<file path="src/rtl/enc8_pkg.sv">
// Shared types and helpers for the 8-bit sequential set-bit encoder.
// Scan order is chosen at build time by ENC8_PRIO_HIGH_EN (see enc8_prio).
package enc8_pkg;

    localparam int VEC_W = 8;
    localparam int IDX_W = 3;
    localparam int CNT_W = 4;

    typedef enum logic {
        IDLE = 1'b0,
        SCAN = 1'b1
    } state_e;

    function automatic logic [CNT_W-1:0] popcnt(input logic [VEC_W-1:0] v);
        logic [CNT_W-1:0] c;
        c = '0;
        for (int i = 0; i < VEC_W; i++) begin
            c = c + CNT_W'(v[i]);
        end
        return c;
    endfunction

    // True for zero or exactly one set bit.
    function automatic logic onehot0(input logic [VEC_W-1:0] v);
        return (v & (v - VEC_W'(1))) == '0;
    endfunction

endpackage

</file>
<file path="src/rtl/enc8_prio.sv">
// Combinational 8-to-3 priority encoder.
// ENC8_PRIO_HIGH_EN selects highest-bit-first; default is lowest-bit-first.
module enc8_prio
    import enc8_pkg::*;
(
    input  logic [VEC_W-1:0] vec_i,
    output logic [IDX_W-1:0] idx_o,
    output logic             any_o
);

    always_comb begin
        idx_o = '0;
`ifdef ENC8_PRIO_HIGH_EN
        for (int i = 0; i < VEC_W; i++) begin
            if (vec_i[i]) idx_o = IDX_W'(i);
        end
`else
        for (int i = VEC_W - 1; i >= 0; i--) begin
            if (vec_i[i]) idx_o = IDX_W'(i);
        end
`endif
        any_o = |vec_i;
    end

endmodule

</file>
<file path="src/rtl/enc8_seq.sv">
// Sequential set-bit encoder: captures an 8-bit vector, emits one beat per set bit.
// Scan order follows ENC8_PRIO_HIGH_EN (highest first when defined).
module enc8_seq
    import enc8_pkg::*;
(
    input  logic             clk,
    input  logic             rst,
    input  logic             in_valid,
    output logic             in_ready,
    input  logic [VEC_W-1:0] in_vec,
    output logic             out_valid,
    input  logic             out_ready,
    output logic [IDX_W-1:0] out_idx,
    output logic             out_last,
    output logic             out_zero,
    output logic [CNT_W-1:0] out_cnt
);

    state_e           state_q, state_d;
    logic [VEC_W-1:0] vec_q, vec_d;
    logic             valid_q, valid_d;
    logic [IDX_W-1:0] idx_q, idx_d;
    logic             last_q, last_d;
    logic             zero_q, zero_d;
    logic [CNT_W-1:0] cnt_q, cnt_d;

    logic [VEC_W-1:0] nxt_vec;
    logic [VEC_W-1:0] clr_mask;
    logic [IDX_W-1:0] enc_idx;
    logic             enc_any;

    // Encoder looks at the vector as it will be next cycle
    always_comb begin
        clr_mask        = '0;
        clr_mask[idx_q] = 1'b1;
        if (state_q == IDLE) nxt_vec = in_vec;
        else                 nxt_vec = vec_q & ~clr_mask;
    end

    enc8_prio u_prio (
        .vec_i (nxt_vec),
        .idx_o (enc_idx),
        .any_o (enc_any)
    );

    always_comb begin
        state_d = state_q;
        vec_d   = vec_q;
        valid_d = valid_q;
        idx_d   = idx_q;
        last_d  = last_q;
        zero_d  = zero_q;
        cnt_d   = cnt_q;
        unique case (state_q)
            IDLE: begin
                if (in_valid) begin
                    state_d = SCAN;
                    vec_d   = nxt_vec;
                    valid_d = 1'b1;
                    idx_d   = enc_idx;
                    last_d  = onehot0(nxt_vec);
                    zero_d  = !enc_any;
                    cnt_d   = popcnt(nxt_vec);
                end
            end
            SCAN: begin
                if (out_ready) begin
                    if (last_q) begin
                        state_d = IDLE;
                        vec_d   = '0;
                        valid_d = 1'b0;
                        last_d  = 1'b0;
                    end else begin
                        vec_d   = nxt_vec;
                        idx_d   = enc_idx;
                        last_d  = onehot0(nxt_vec);
                    end
                end
            end
            default: state_d = IDLE;
        endcase
    end

    always_ff @(posedge clk) begin
        if (rst) begin
            state_q <= IDLE;
            vec_q   <= '0;
            valid_q <= 1'b0;
            idx_q   <= '0;
            last_q  <= 1'b0;
            zero_q  <= 1'b0;
            cnt_q   <= '0;
        end else begin
            state_q <= state_d;
            vec_q   <= vec_d;
            valid_q <= valid_d;
            idx_q   <= idx_d;
            last_q  <= last_d;
            zero_q  <= zero_d;
            cnt_q   <= cnt_d;
        end
    end

    assign in_ready  = (state_q == IDLE);
    assign out_valid = valid_q;
    assign out_idx   = idx_q;
    assign out_last  = last_q;
    assign out_zero  = zero_q;
    assign out_cnt   = cnt_q;

endmodule

</file>
<file path="config.mk">
export PLATFORM = ihp-sg13g2
export DESIGN_NAME = enc8_seq
export DESIGN_NICKNAME = d
export VERILOG_FILES = /design/src/rtl/enc8_pkg.sv /design/src/rtl/enc8_prio.sv /design/src/rtl/enc8_seq.sv
export SDC_FILE = /design/constraint.sdc
export NUM_CORES = 1
export LEC_CHECK = 0
export BUFFER_PORTS_ARGS = -buffer_cell sg13g2_buf_2
export CAP_MARGIN = 20
export CORE_MARGIN = 25
export CORE_UTILIZATION = 44
export DETAILED_ROUTE_END_ITERATION = 8
export GPL_TIMING_DRIVEN = 0
export MAX_ROUTING_LAYER = Metal4
export PLACE_DENSITY = 0.72
export SYNTH_ARGS = -nofsm -noshare
export SYNTH_HDL_FRONTEND = slang
export SYNTH_SLANG_ARGS = --single-unit
</file>
<file path="constraint.sdc">
create_clock -name clk -period 1.7 [get_ports clk]
set_input_delay 0.17 -clock clk [delete_from_list [all_inputs] [get_ports clk]]
set_output_delay 0.17 -clock clk [all_outputs]
set_load 0.005 [all_outputs]
</file>
**Word-level counts from Yosys, hierarchy flattened**

Cells that the tools add are included.

- Register bits: 19
- Input bits: 12

- Add/sub/neg operators: 8
- Magnitude comparators: 2
- Equality and inequality tests: 4
- Mux-type cells: 31
- Bitwise operators: 4
- Reductions and logical operators: 8

Operators by type and width:

| cell | number |
|---|---|
| $mux 3 | 11 |
| $mux 8 | 4 |
| $add 4x1->4 | 4 |
| $and 8x8->8 | 2 |
| $pmux 8 s2 | 1 |
| $mux 1 | 10 |
| $logic_not 8->1 | 1 |
| $not 8->8 | 1 |
| $reduce_or 8->1 | 1 |
| $sub 8x1->8 const B | 1 |
| $ne 2x2->1 const B | 3 |
| $pmux 1 s2 | 3 |
| $pmux 3 s2 | 1 |
| $reduce_and 3->1 | 2 |
| $add 3x1->4 | 1 |
| $lt 3x4->1 const B | 1 |
| $reduce_and 2->1 | 2 |
| $add 2x1->3 | 1 |
| $demux 1 s3 | 1 |
| $ge 3x1->1 const B | 1 |
| $add 1x1->2 | 1 |
| $ne 2x1->1 const B | 1 |
| $logic_and 1x1->1 | 1 |
| $logic_not 1->1 | 1 |
| $not 1->1 | 1 |

**Longest topological paths before layout**

Gate-level depths: netlist (run 1).

- Word-level depth: 18
- Mapped depth: 13
- Gate-level depth less buffers: 9

**Hierarchy**

Synthesis (run 1) repeated with hierarchy kept, for this count alone.

- Cell total of the unflattened synthesis: 208
- Area, all modules: 2802.9 um^2

Modules (own cells, without submodules):

| module | instances | cells an instance | area each (um^2) | seq. area each (um^2) |
|---|---|---|---|---|
| enc8_seq | 1 | 192 | 2648.7 | 930.8 |
| enc8_prio | 1 | 16 | 154.2 | 0.0 |

**Worst setup path before layout (run 1)**

Ideal clock, no wire load.

- Kind: register to register
- From: register idx_q[1] (netlist: out_idx[1])
- To: register cnt_q[2] (netlist: out_cnt[2])
- Setup time: 0.127 ns
- Arrival: 1.431 ns
- Data required time: 1.573 ns
- Slack: 0.142 ns
- Stages on the path, launching flop included: 12
- Path buffers: 2
- Period minus slack after synthesis: 1.558 ns
- Path through: dfrbpq_1 -> buf_8 -> nand3b_1 -> a22oi_1 -> buf_8 -> nor4_2 -> a221oi_1 -> nand4_1 -> o21ai_1 -> nand3_1 -> and3_1 -> o21ai_1

- Longest elaborated chain between the ends: 14

RTL lines:

| what | line | source |
|---|---|---|
| from (decl) | enc8_seq.sv:22 | `logic [IDX_W-1:0] idx_q, idx_d;` |
| from (signal assigned) | enc8_seq.sv:97 | `idx_q <= idx_d;` |
| $lt 3x4->1 (not written as such) or $ge 3x1->1 (tied branches) | enc8_seq.sv:35 | `clr_mask[idx_q] = 1'b1;` |
| $logic_and 1x1->1 (not written as such) | enc8_seq.sv:35 |  |
| $mux 1 (not written as such) | enc8_seq.sv:35 |  |
| $demux 1 s3 * | enc8_seq.sv:35 |  |
| $not 8->8 * | enc8_seq.sv:37 | `else nxt_vec = vec_q & ~clr_mask;` |
| $and 8x8->8 * | enc8_seq.sv:37 |  |
| $mux 8 * | enc8_seq.sv:36 | `if (state_q == IDLE) nxt_vec = in_vec;` |
| $add 1x1->2 | enc8_pkg.sv:18 | `c = c + CNT_W'(v[i]);` |
| $add 2x1->3 | enc8_pkg.sv:18 |  |
| $add 3x1->4 | enc8_pkg.sv:18 |  |
| $add 4x1->4 (3 in series) | enc8_pkg.sv:18 |  |
| $add 4x1->4 * | enc8_pkg.sv:18 |  |
| to (signal assigned) | enc8_seq.sv:100 | `cnt_q <= cnt_d;` |
| to (decl) | enc8_seq.sv:25 | `logic [CNT_W-1:0] cnt_q, cnt_d;` |

Mark *: on every way between the ends. The rest lies on a longest branch, timed or not.
A chain may end at the register's enable or synchronous reset.

**Worst setup path after layout (run 1)**

Ends and elaborated chain as after synthesis.

==> results of run 1 <==
[cell usage in the layout (no fill, tap or decap), types with 5 or more instances in the layout]
master    count
buf_1        50
inv_1         7
nand3_1      12
buf_4         9
nor2_1       34
buf_8        15
a21o_1       11
nand2_1      19
buf_16        5
a22oi_1       7
nor3_1       13
tiehi        19
nand3b_1      6
a221oi_1      6
xnor2_1       7
nand2_2       6
nor2b_1       6
a21oi_1      25
dfrbpq_1     15
buf_2        34
o21ai_1      17
and2_1        8
a21oi_2       8
[where the power goes]
part | internal, mW | switching, mW | total, mW
combinational | 0.281 | 0.280 | 0.560
clock | 0.110 | 0.110 | 0.221
sequential | 0.650 | 0.0147 | 0.665
[timing repair]
action,4_1_cts,5_1_grt
pin swaps,21,23
setup buffers,43,16
setup endpoints to repair,17,7
resized for setup,45,18
[flip-flops by register name, summed over array words and instances (netlist names)]
register and flops:
out_valid 1, out_idx 3, vec_q 8, out_last 1
out_cnt 4, state_q 1, out_zero 1
[worst max-delay path, cell delays in order, from the launching register on]
cell,delay [ns]
dfrbpq_2,0.20
buf_8,0.08
buf_2,0.07
or3_2,0.18
buf_1,0.08
a21oi_2,0.11
buf_2,0.13
nor4_2,0.05
a221oi_1,0.13
nand4_1,0.12
buf_2,0.12
o21ai_1,0.04
nand3_1,0.09
and3_1,0.09
o21ai_1,0.09
[metal layers]
metal,track usage (%),vias up
Metal1,-,1145
Metal2,16.60,1037
Metal3,8.393,108
Metal4,0.4013,0
Metal5,-,-
[logic make-up after synthesis]
logic type,after synthesis
AO/OA/AOI/OAI,75
XOR/XNOR,7
buffers and inverters,24
flip-flops,19
multiplexers,3
other,1
AND/OR/NAND/NOR,130
[stage by stage]
step           TNS [ns]  area, um2  instances  hold slack [ns]  utilization, %
2_1_floorplan         0       3464        277           0.2803               -
3_3_place_gp    -0.3205       3663        299           0.2898           50.98
3_5_place_dp     -6.242       3772        314           0.2940           52.50
4_1_cts               0       4438        361           0.1700           61.77
5_1_grt         -0.5660       4670        374           0.1757           65.00
6_report       -0.02234       4670        374           0.1743           65.00
[final timing paths]
| check | start | endpoint | cells past startpoint |
|---|---|---|---|
| setup / recovery | out_idx[1]$_SDFFE_PP0P_ | out_cnt[2]$_SDFFE_PP0P_ | 14 |
| hold / removal | in_vec[6] | vec_q[6]$_SDFFE_PP0P_ | 3 |
| setup reg to reg | out_idx[1]$_SDFFE_PP0P_ | out_cnt[2]$_SDFFE_PP0P_ | 14 |
| hold reg to reg | out_zero$_SDFFE_PP0P_ | out_zero$_SDFFE_PP0P_ | 2 |
[cell type report]
cell class | instances | share of cell area, %
inverter | 7 | 1.088
tie | 19 | 2.953
buffer | 16 | 5.400
clock buffer | 5 | 1.554
sequential | 19 | 20.09
clock inverter | 1 | 0.1166
multi-input combinational | 215 | 46.15
timing repair buffer | 92 | 22.65
==> results.toml, run 1 <==
[sta]
finClkSkew_ns = 0.008707
fin_crit_sh_pct = 101.2
period_needed_ns = 1.721
report.final.slew_viol_count = 0
rsz0062_at_grt = "true"
max_slew_margin_pct = 83.53
drv_fanout = 0
hold_violations = 0
worst_slack_ns = -0.02071
fmax_ghz = 0.5812
finalSetupViolCount = 2
worstMarginPinSlew_ns = 0.4128

[synth]
synth_common_cells = "nor2_1 (37), a21oi_1 (29), nand2_1 (24), dfrbpq_1 (19), o21ai_1 (17)"
yosysSeqAreaShare_pct = 27.93
syn-cell-area_um2 = 3333
synth_xor_area_share_pct = 3.049
synth_comb_area_leader = "simple AND/OR/NAND/NOR gates"
synthFlopType = "dfrbpq_1"
syn_area_per_cell_um2 = 12.87
synth_mux_area_share_pct = 1.633
synth_compound_area_share_pct = 23.78
synth.top_cell.area_share_pct = 27.93
ys_seq_elements = 19
yosysMostFrequentCell = "nor2_1"
ys_warn_count = 1
synth-simple-area-share_pct = 34.57
yosys.area.top_type = "dfrbpq_1"
netlist_instances = 259
synthTopCellsByArea = "dfrbpq_1 (28%), nor2_1 (8.1%), a21oi_1 (7.9%), nand2_1 (5.2%), o21ai_1 (4.6%)"
synth.distinct_cells = 36

[global_route]
grt_pass1_vias = 2194
grt_pass1_wl_um = 13550
grt_util_all_layers_pct = 8.457
gr-total-overflow = 0
antenna_found_initial = 0
grt_max_degree = 9

[routing]
dr_wl_metal4_um = 631
postRouteAntennaNets = 0
highest-signal-layer = "Metal4"
drt_iter0_drc = 213
dr_wl_metal3_um = 3400
drt_first_pass_iters = 4
wl_metal2_um = 4779
drt_wl_total_um = 8811
num_vias = 2290
drc = 0
wire_per_inst_um = 23.56
viasPerCell = 6.123

[clock_tree]
htreeDepth = 2
root_buffer = "buf_4"
cts.sinks = 19
cts_made_buffers = 5
clkTransAtPathRegs_ns = 0.05
cts_tree = "built"
cts_hold_buffers = 0
cts_buffer_depth = 2
insertion_delay_ns = 0.19

[floorplan]
die-area_um2 = 18780
rows = 22
nWellTaps = 0
pin_count = 23
start_util_pct = 46.39
dieWidth_um = 137.0
die_h_um = 137.0
core_um2 = 7185

[worst_setup_path]
r2r_slack_ns = -0.02
crit_arrival_ns = 1.78
critical_path.startpoint_type = "flip-flop"
cp-end-kind = "flip-flop"
worstPathRequired_ns = 1.76
worst-path-max-fanout = 4
criticalPathCategory = "flip-flop to flip-flop"

[layout]
fillers = 376
drive_gt1_share_pct = 24.87
multiInputGateArea_um2 = 2156
seqCellArea_um2 = 938.0
final_nets = 387
syn2layout_area_growth_pct = 40.12
antennaDiodeCount = 0

[run_status]
status = "complete, but fails checks"
violations = "setup timing"

[pwr]
p_total_mw = 1.446
peakVddDrop_v = 0.001973
cellPowerDensity_nw_per_um2 = 309.6
p_leak_nw = 193.0

[hold_path]
hold_path_class = "input pin to flip-flop"

[place]
place_ws_ns = -0.5925
port_buffers = 22
gp_congestion = 0.5708
place_hpwl_um = 5987

[flow_run]
drv_cap = 0
(Power assumes the default switching activity.)
==> run 2: changes to the inputs <==
--- a/config.mk
+++ b/config.mk
@@ -11,7 +11,6 @@
 export CORE_UTILIZATION = 44
 export DETAILED_ROUTE_END_ITERATION = 8
 export GPL_TIMING_DRIVEN = 0
-export MAX_ROUTING_LAYER = Metal4
 export PLACE_DENSITY = 0.72
 export SYNTH_ARGS = -nofsm -noshare
 export SYNTH_HDL_FRONTEND = slang
==> results.toml, run 2 (synthesized netlist as in run 1, its figures left out) <==
[layout]
fillers = 376
antennaDiodeCount = 0
drive_gt1_share_pct = 25.13
instances_no_fill = 374
layout_common_cells = "buf_1 (49), buf_2 (35), nor2_1 (34)"
syn2layout_area_growth_pct = 40.17
layout_commonest_cell = "buf_1"
largest_reg_flops = 8
final_nets = 387
largest_register = "vec_q"

[sta]
rsz0062_at_grt = "true"
period_needed_ns = 1.724
finClkSkew_ns = 0.009070
fin_crit_sh_pct = 101.4
report.final.slew_viol_count = 0
fmax_ghz = 0.5800
worst_slack_ns = -0.02403
finalSetupViolCount = 2
worstMarginPinSlew_ns = 0.4296
drv_fanout = 0
max_slew_margin_pct = 82.87
hold_violations = 0

[clock_tree]
insertion_delay_ns = 0.20
cts_buffer_depth = 2
cts.sinks = 19
cts_made_buffers = 5
htreeDepth = 2
cts_tree = "built"
clkTransAtPathRegs_ns = 0.05
cts_hold_buffers = 0
root_buffer = "buf_4"

[flow_run]
drv_cap = 0

[routing]
postRouteAntennaNets = 0
drt_first_pass_iters = 4
drt_wl_total_um = 8833
drt_iter0_drc = 249
drc = 0
wire_per_inst_um = 23.62
viasPerCell = 6.112
num_vias = 2286

[global_route]
grt_pass1_wl_um = 13490
grt_max_degree = 9
gr-total-overflow = 0
grt_pass1_vias = 2186
grt_util_all_layers_pct = 6.089
antenna_found_initial = 0

[pwr]
cellPowerDensity_nw_per_um2 = 309.7
p_total_mw = 1.447
peakVddDrop_v = 0.001977
p_leak_nw = 193.1

[place]
place_inst = 314
gp_congestion = 0.4667
place_hpwl_um = 5987
port_buffers = 22

[worst_setup_path]
worstPathRequired_ns = 1.76
r2r_slack_ns = -0.02
criticalPathCategory = "flip-flop to flip-flop"
cp-end-kind = "flip-flop"
crit_arrival_ns = 1.79
worst-path-max-fanout = 8
critical_path.startpoint_type = "flip-flop"
rr_worst_depth = 13

[floorplan]
rows = 22
die_h_um = 137.0
nWellTaps = 0
die-area_um2 = 18780
dieWidth_um = 137.0
pin_count = 23
start_util_pct = 46.39
core_um2 = 7185

[run_status]
status = "complete, but fails checks"
violations = "setup timing"

[hold_path]
hold_depth = 3
hold_path_class = "input pin to flip-flop"
-- run 2: worst paths after layout --
check | to | startpoint
max | out_cnt[2]$_SDFFE_PP0P_ | out_idx[1]$_SDFFE_PP0P_
min | vec_q[6]$_SDFFE_PP0P_ | in_vec[6]
max reg2reg | out_cnt[2]$_SDFFE_PP0P_ | out_idx[1]$_SDFFE_PP0P_
min reg2reg | out_zero$_SDFFE_PP0P_ | out_zero$_SDFFE_PP0P_
-- run 2: final cells by class --
class	count	area (um2)	share of cell area [%]
inverter	7	50.80	1.087
clock buffer	5	72.58	1.553
multi-input combinational	215	2156	46.14
timing repair buffer	92	1060	22.68
clock inverter	1	5.443	0.1165
buffer	16	252.2	5.398
sequential	19	938.0	20.08
tie	19	137.9	2.951
-- run 2: routing by layer --
| metal | routed length, um | up-vias | GRT usage [%] |
|---|---|---|---|
| Metal2 | 4702 | 1018 | 16.53 |
| Metal3 | 3383 | 123 | 8.411 |
| Metal4 | 734 | 4 | 0.4013 |
| Metal5 | 13 | - | 0 |
| Metal1 | - | 1141 | - |
-- run 2: per-stage QoR --
step	hold WS [ns]	TNS [ns]	utilization (%)	setup WS (ns)	cell area [um2]
after floorplan	0.2803	0	-	0.1424	3464
after global routing	0.1752	-0.5668	65.03	-0.1365	4672
after detailed placement	0.2940	-6.242	52.50	-0.5925	3772
after global placement	0.2898	-0.3205	50.98	-0.1405	3663
after CTS	0.1700	0	61.77	0.001798	4438
final	0.1750	-0.02886	65.03	-0.02403	4672
-- run 2: power breakdown --
| part | internal (mW) | switching (mW) | total, mW |
|---|---|---|---|
| logic | 0.281 | 0.281 | 0.562 |
| clock network | 0.110 | 0.110 | 0.220 |
| registers | 0.650 | 0.0148 | 0.665 |
-- run 2: worst max-delay path, cell delays in order, from the launching register on --
cell	delay, ns
dfrbpq_2	0.20
buf_8	0.08
buf_2	0.07
or3_2	0.18
a21o_1	0.13
buf_8	0.09
buf_8	0.08
a221oi_1	0.19
nand4_1	0.13
buf_2	0.12
o21ai_1	0.04
nand3_1	0.09
and3_1	0.10
o21ai_1	0.09
-- run 2: what timing repair did --
item	CTS	global route
endpoints found under the setup margin	17	7
pin swaps	21	23
hold endpoints to repair	0	0
setup buffers	43	16
gates resized for setup	45	18
==> run 3: changes to the inputs <==
--- a/config.mk
+++ b/config.mk
@@ -8,10 +8,11 @@
 export BUFFER_PORTS_ARGS = -buffer_cell sg13g2_buf_2
 export CAP_MARGIN = 20
 export CORE_MARGIN = 25
-export CORE_UTILIZATION = 44
+export CORE_UTILIZATION = 45
 export DETAILED_ROUTE_END_ITERATION = 8
 export GPL_TIMING_DRIVEN = 0
-export PLACE_DENSITY = 0.72
+export PLACE_DENSITY = 0.73
+export SETUP_SLACK_MARGIN = 0.02
 export SYNTH_ARGS = -nofsm -noshare
 export SYNTH_HDL_FRONTEND = slang
 export SYNTH_SLANG_ARGS = --single-unit
==> results.toml, run 3 (synthesized netlist as in run 1, its figures left out) <==
[layout]
largest_reg_flops = 8
syn2layout_area_growth_pct = 41.86
largest_register = "vec_q"
drive_gt1_share_pct = 24.73
finalInstanceArea_um2 = 4728
final_nets = 389
layout_commonest_cell = "buf_1"
fillers = 354
layout_common_cells = "buf_1 (49), buf_2 (36), nor2_1 (35)"
antennaDiodeCount = 0

[sta]
worst_slack_ns = -0.05352
fin_crit_sh_pct = 103.1
drv_fanout = 0
fmax_ghz = 0.5703
report.final.slew_viol_count = 0
finClkSkew_ns = 0.006632
hold_violations = 0
worstMarginPinSlew_ns = 0.4003
max_slew_margin_pct = 84.04
finalSetupViolCount = 4
rsz0062_at_grt = "true"
period_needed_ns = 1.754

[floorplan]
die_h_um = 136.1
rows = 22
die-area_um2 = 18510
nWellTaps = 0
core_um2 = 7105
start_util_pct = 46.91
pin_count = 23
dieWidth_um = 136.1

[worst_setup_path]
worst-path-max-fanout = 8
criticalPathCategory = "flip-flop to flip-flop"
critPathTopFamily = "compound AO/OA/AOI/OAI gates"
critical_path.startpoint_type = "flip-flop"
r2r_start = "state_q$_SDFF_PP0_"
rr_worst_depth = 14
slowest_stage = "dfrbpq_2"
cp-end-kind = "flip-flop"
r2r_slack_ns = -0.05
crit_path_frequent_cell = "buf_16"
path_cells = "buf_16, buf_16, buf_16, and2_1, a221oi_1, buf_2, nor2_2, buf_1, a21oi_2, a22oi_1, a221oi_1, a21oi_2, nand2b_1, o21ai_1"
worstPathRequired_ns = 1.76
slowest_delay_ns = 0.20
crit_arrival_ns = 1.81
reg2reg_to = "out_cnt[2]$_SDFFE_PP0P_"
critical_path_buf_inv_count = 5

[pwr]
p_seq_share_pct = 45.5
p_int_mw = 1.053
p_comb_share_pct = 39.5
cellPowerDensity_nw_per_um2 = 308.6
peakVddDrop_v = 0.001607
p_total_mw = 1.459
p_leak_nw = 188.5
power.switching_uw = 406.4
sw_frac_of_total_pct = 27.84
p_clk_share_pct = 14.9

[clock_tree]
cts_tree = "built"
insertion_delay_ns = 0.19
cts_made_buffers = 5
htreeDepth = 2
cts_hold_buffers = 0
root_buffer = "buf_4"
clkTransAtPathRegs_ns = 0.04
cts.sinks = 19
cts_buffer_depth = 2

[routing]
num_vias = 2324
drt_wl_total_um = 8792
drt_first_pass_iters = 4
dr_wl_metal4_um = 811
drc = 0
wl_metal2_um = 4710
postRouteAntennaNets = 0
viasPerCell = 6.181
drt_iter0_drc = 154
dr_wl_metal3_um = 3270
wire_per_inst_um = 23.38

[global_route]
busiest_layer = "Metal2"
grt_max_degree = 9
grt_pass1_vias = 2093
use_metal3_pct = 8.258
antenna_found_initial = 0
use_metal4_pct = 0.1267
gr-total-overflow = 0
grt_util_all_layers_pct = 5.933
grt_pass1_wl_um = 12670
grt_util_metal2_pct = 16.32

[place]
gp_congestion = 0.4547
place_hpwl_um = 5719
place_area_um2 = 3772
port_buffers = 22

[hold_path]
holdPathEnd = "vec_q[6]$_SDFFE_PP0P_"
hp-start = "in_vec[6]"
hold_path_class = "input pin to flip-flop"
hold_depth = 3

[run_status]
status = "complete, but fails checks"
violations = "setup timing"

[flow_run]
drv_cap = 0
==> run 3: final cells by class <==
| class | instances | area, um2 | area share (%) |
|---|---|---|---|
| multi-input cells | 215 | 2145 | 45.36 |
| inverters | 7 | 50.80 | 1.074 |
| tie cells | 19 | 137.9 | 2.916 |
| clock buffers | 5 | 72.58 | 1.535 |
| clock inverters | 1 | 5.443 | 0.1151 |
| flip-flops and latches | 19 | 938.0 | 19.84 |
| plain buffers | 15 | 250.4 | 5.295 |
| repair buffers | 95 | 1129 | 23.87 |
==> run 3: how the worst max path moves through the flow <==
stage | start | endpoint | cells after the start
floorplan | out_idx[1]$_SDFFE_PP0P_ | out_cnt[2]$_SDFFE_PP0P_ | 11
global placement | out_idx[1]$_SDFFE_PP0P_ | out_cnt[2]$_SDFFE_PP0P_ | 11
detailed placement | state_q$_SDFF_PP0_ | out_cnt[2]$_SDFFE_PP0P_ | 14
CTS | state_q$_SDFF_PP0_ | out_cnt[2]$_SDFFE_PP0P_ | 14
global route | state_q$_SDFF_PP0_ | out_cnt[2]$_SDFFE_PP0P_ | 14
finish | state_q$_SDFF_PP0_ | out_cnt[2]$_SDFFE_PP0P_ | 14
==> run 3: per-layer routing <==
metal | up-vias | part of all wire [%]
Metal1 | 1142 | -
Metal2 | 1054 | 54
Metal3 | 128 | 37
Metal4 | 0 | 9.2
Metal5 | - | 0
==> run 3: through the flow <==
| stage | hold slack, ns | instances | utilization [%] | setup slack, ns | TNS [ns] |
|---|---|---|---|---|---|
| final | 0.1888 | 376 | 66.55 | -0.05352 | -0.1352 |
| after global routing | 0.2009 | 376 | 66.55 | -0.1765 | -0.7119 |
| after CTS | 0.1783 | 356 | 61.95 | -0.003501 | -0.006376 |
| after detailed placement | 0.2888 | 314 | 53.09 | -0.6389 | -6.869 |
| after global placement | 0.2875 | 299 | 51.56 | -0.1332 | -0.2762 |
| after floorplan | 0.2803 | 277 | - | 0.1424 | 0 |
==> run 3: tightest hold or removal path: cells and delay by family <==
| family | cells | cell delay [ns] |
|---|---|---|
| and+or+nand+nor | 1 | 0.04 |
| buffers and inverters | 1 | 0.06 |
| AOI/OAI and AO/OA | 1 | 0.08 |
==> run 3: power groups by stage <==
stage          logic (mW)  registers, mW  clock network [mW]
2_1_floorplan       0.296          0.667                   0
3_3_place_gp        0.386          0.669                   0
3_5_place_dp        0.401          0.669                   0
4_1_cts             0.499          0.662               0.222
5_1_grt             0.623          0.666               0.240
6_report            0.577          0.664               0.218
==> run 3: what timing repair did <==
action	4_1_cts	5_1_grt
setup buffers	37	22
setup endpoints to repair	17	9
gates resized for setup	49	20
pin swaps	20	21
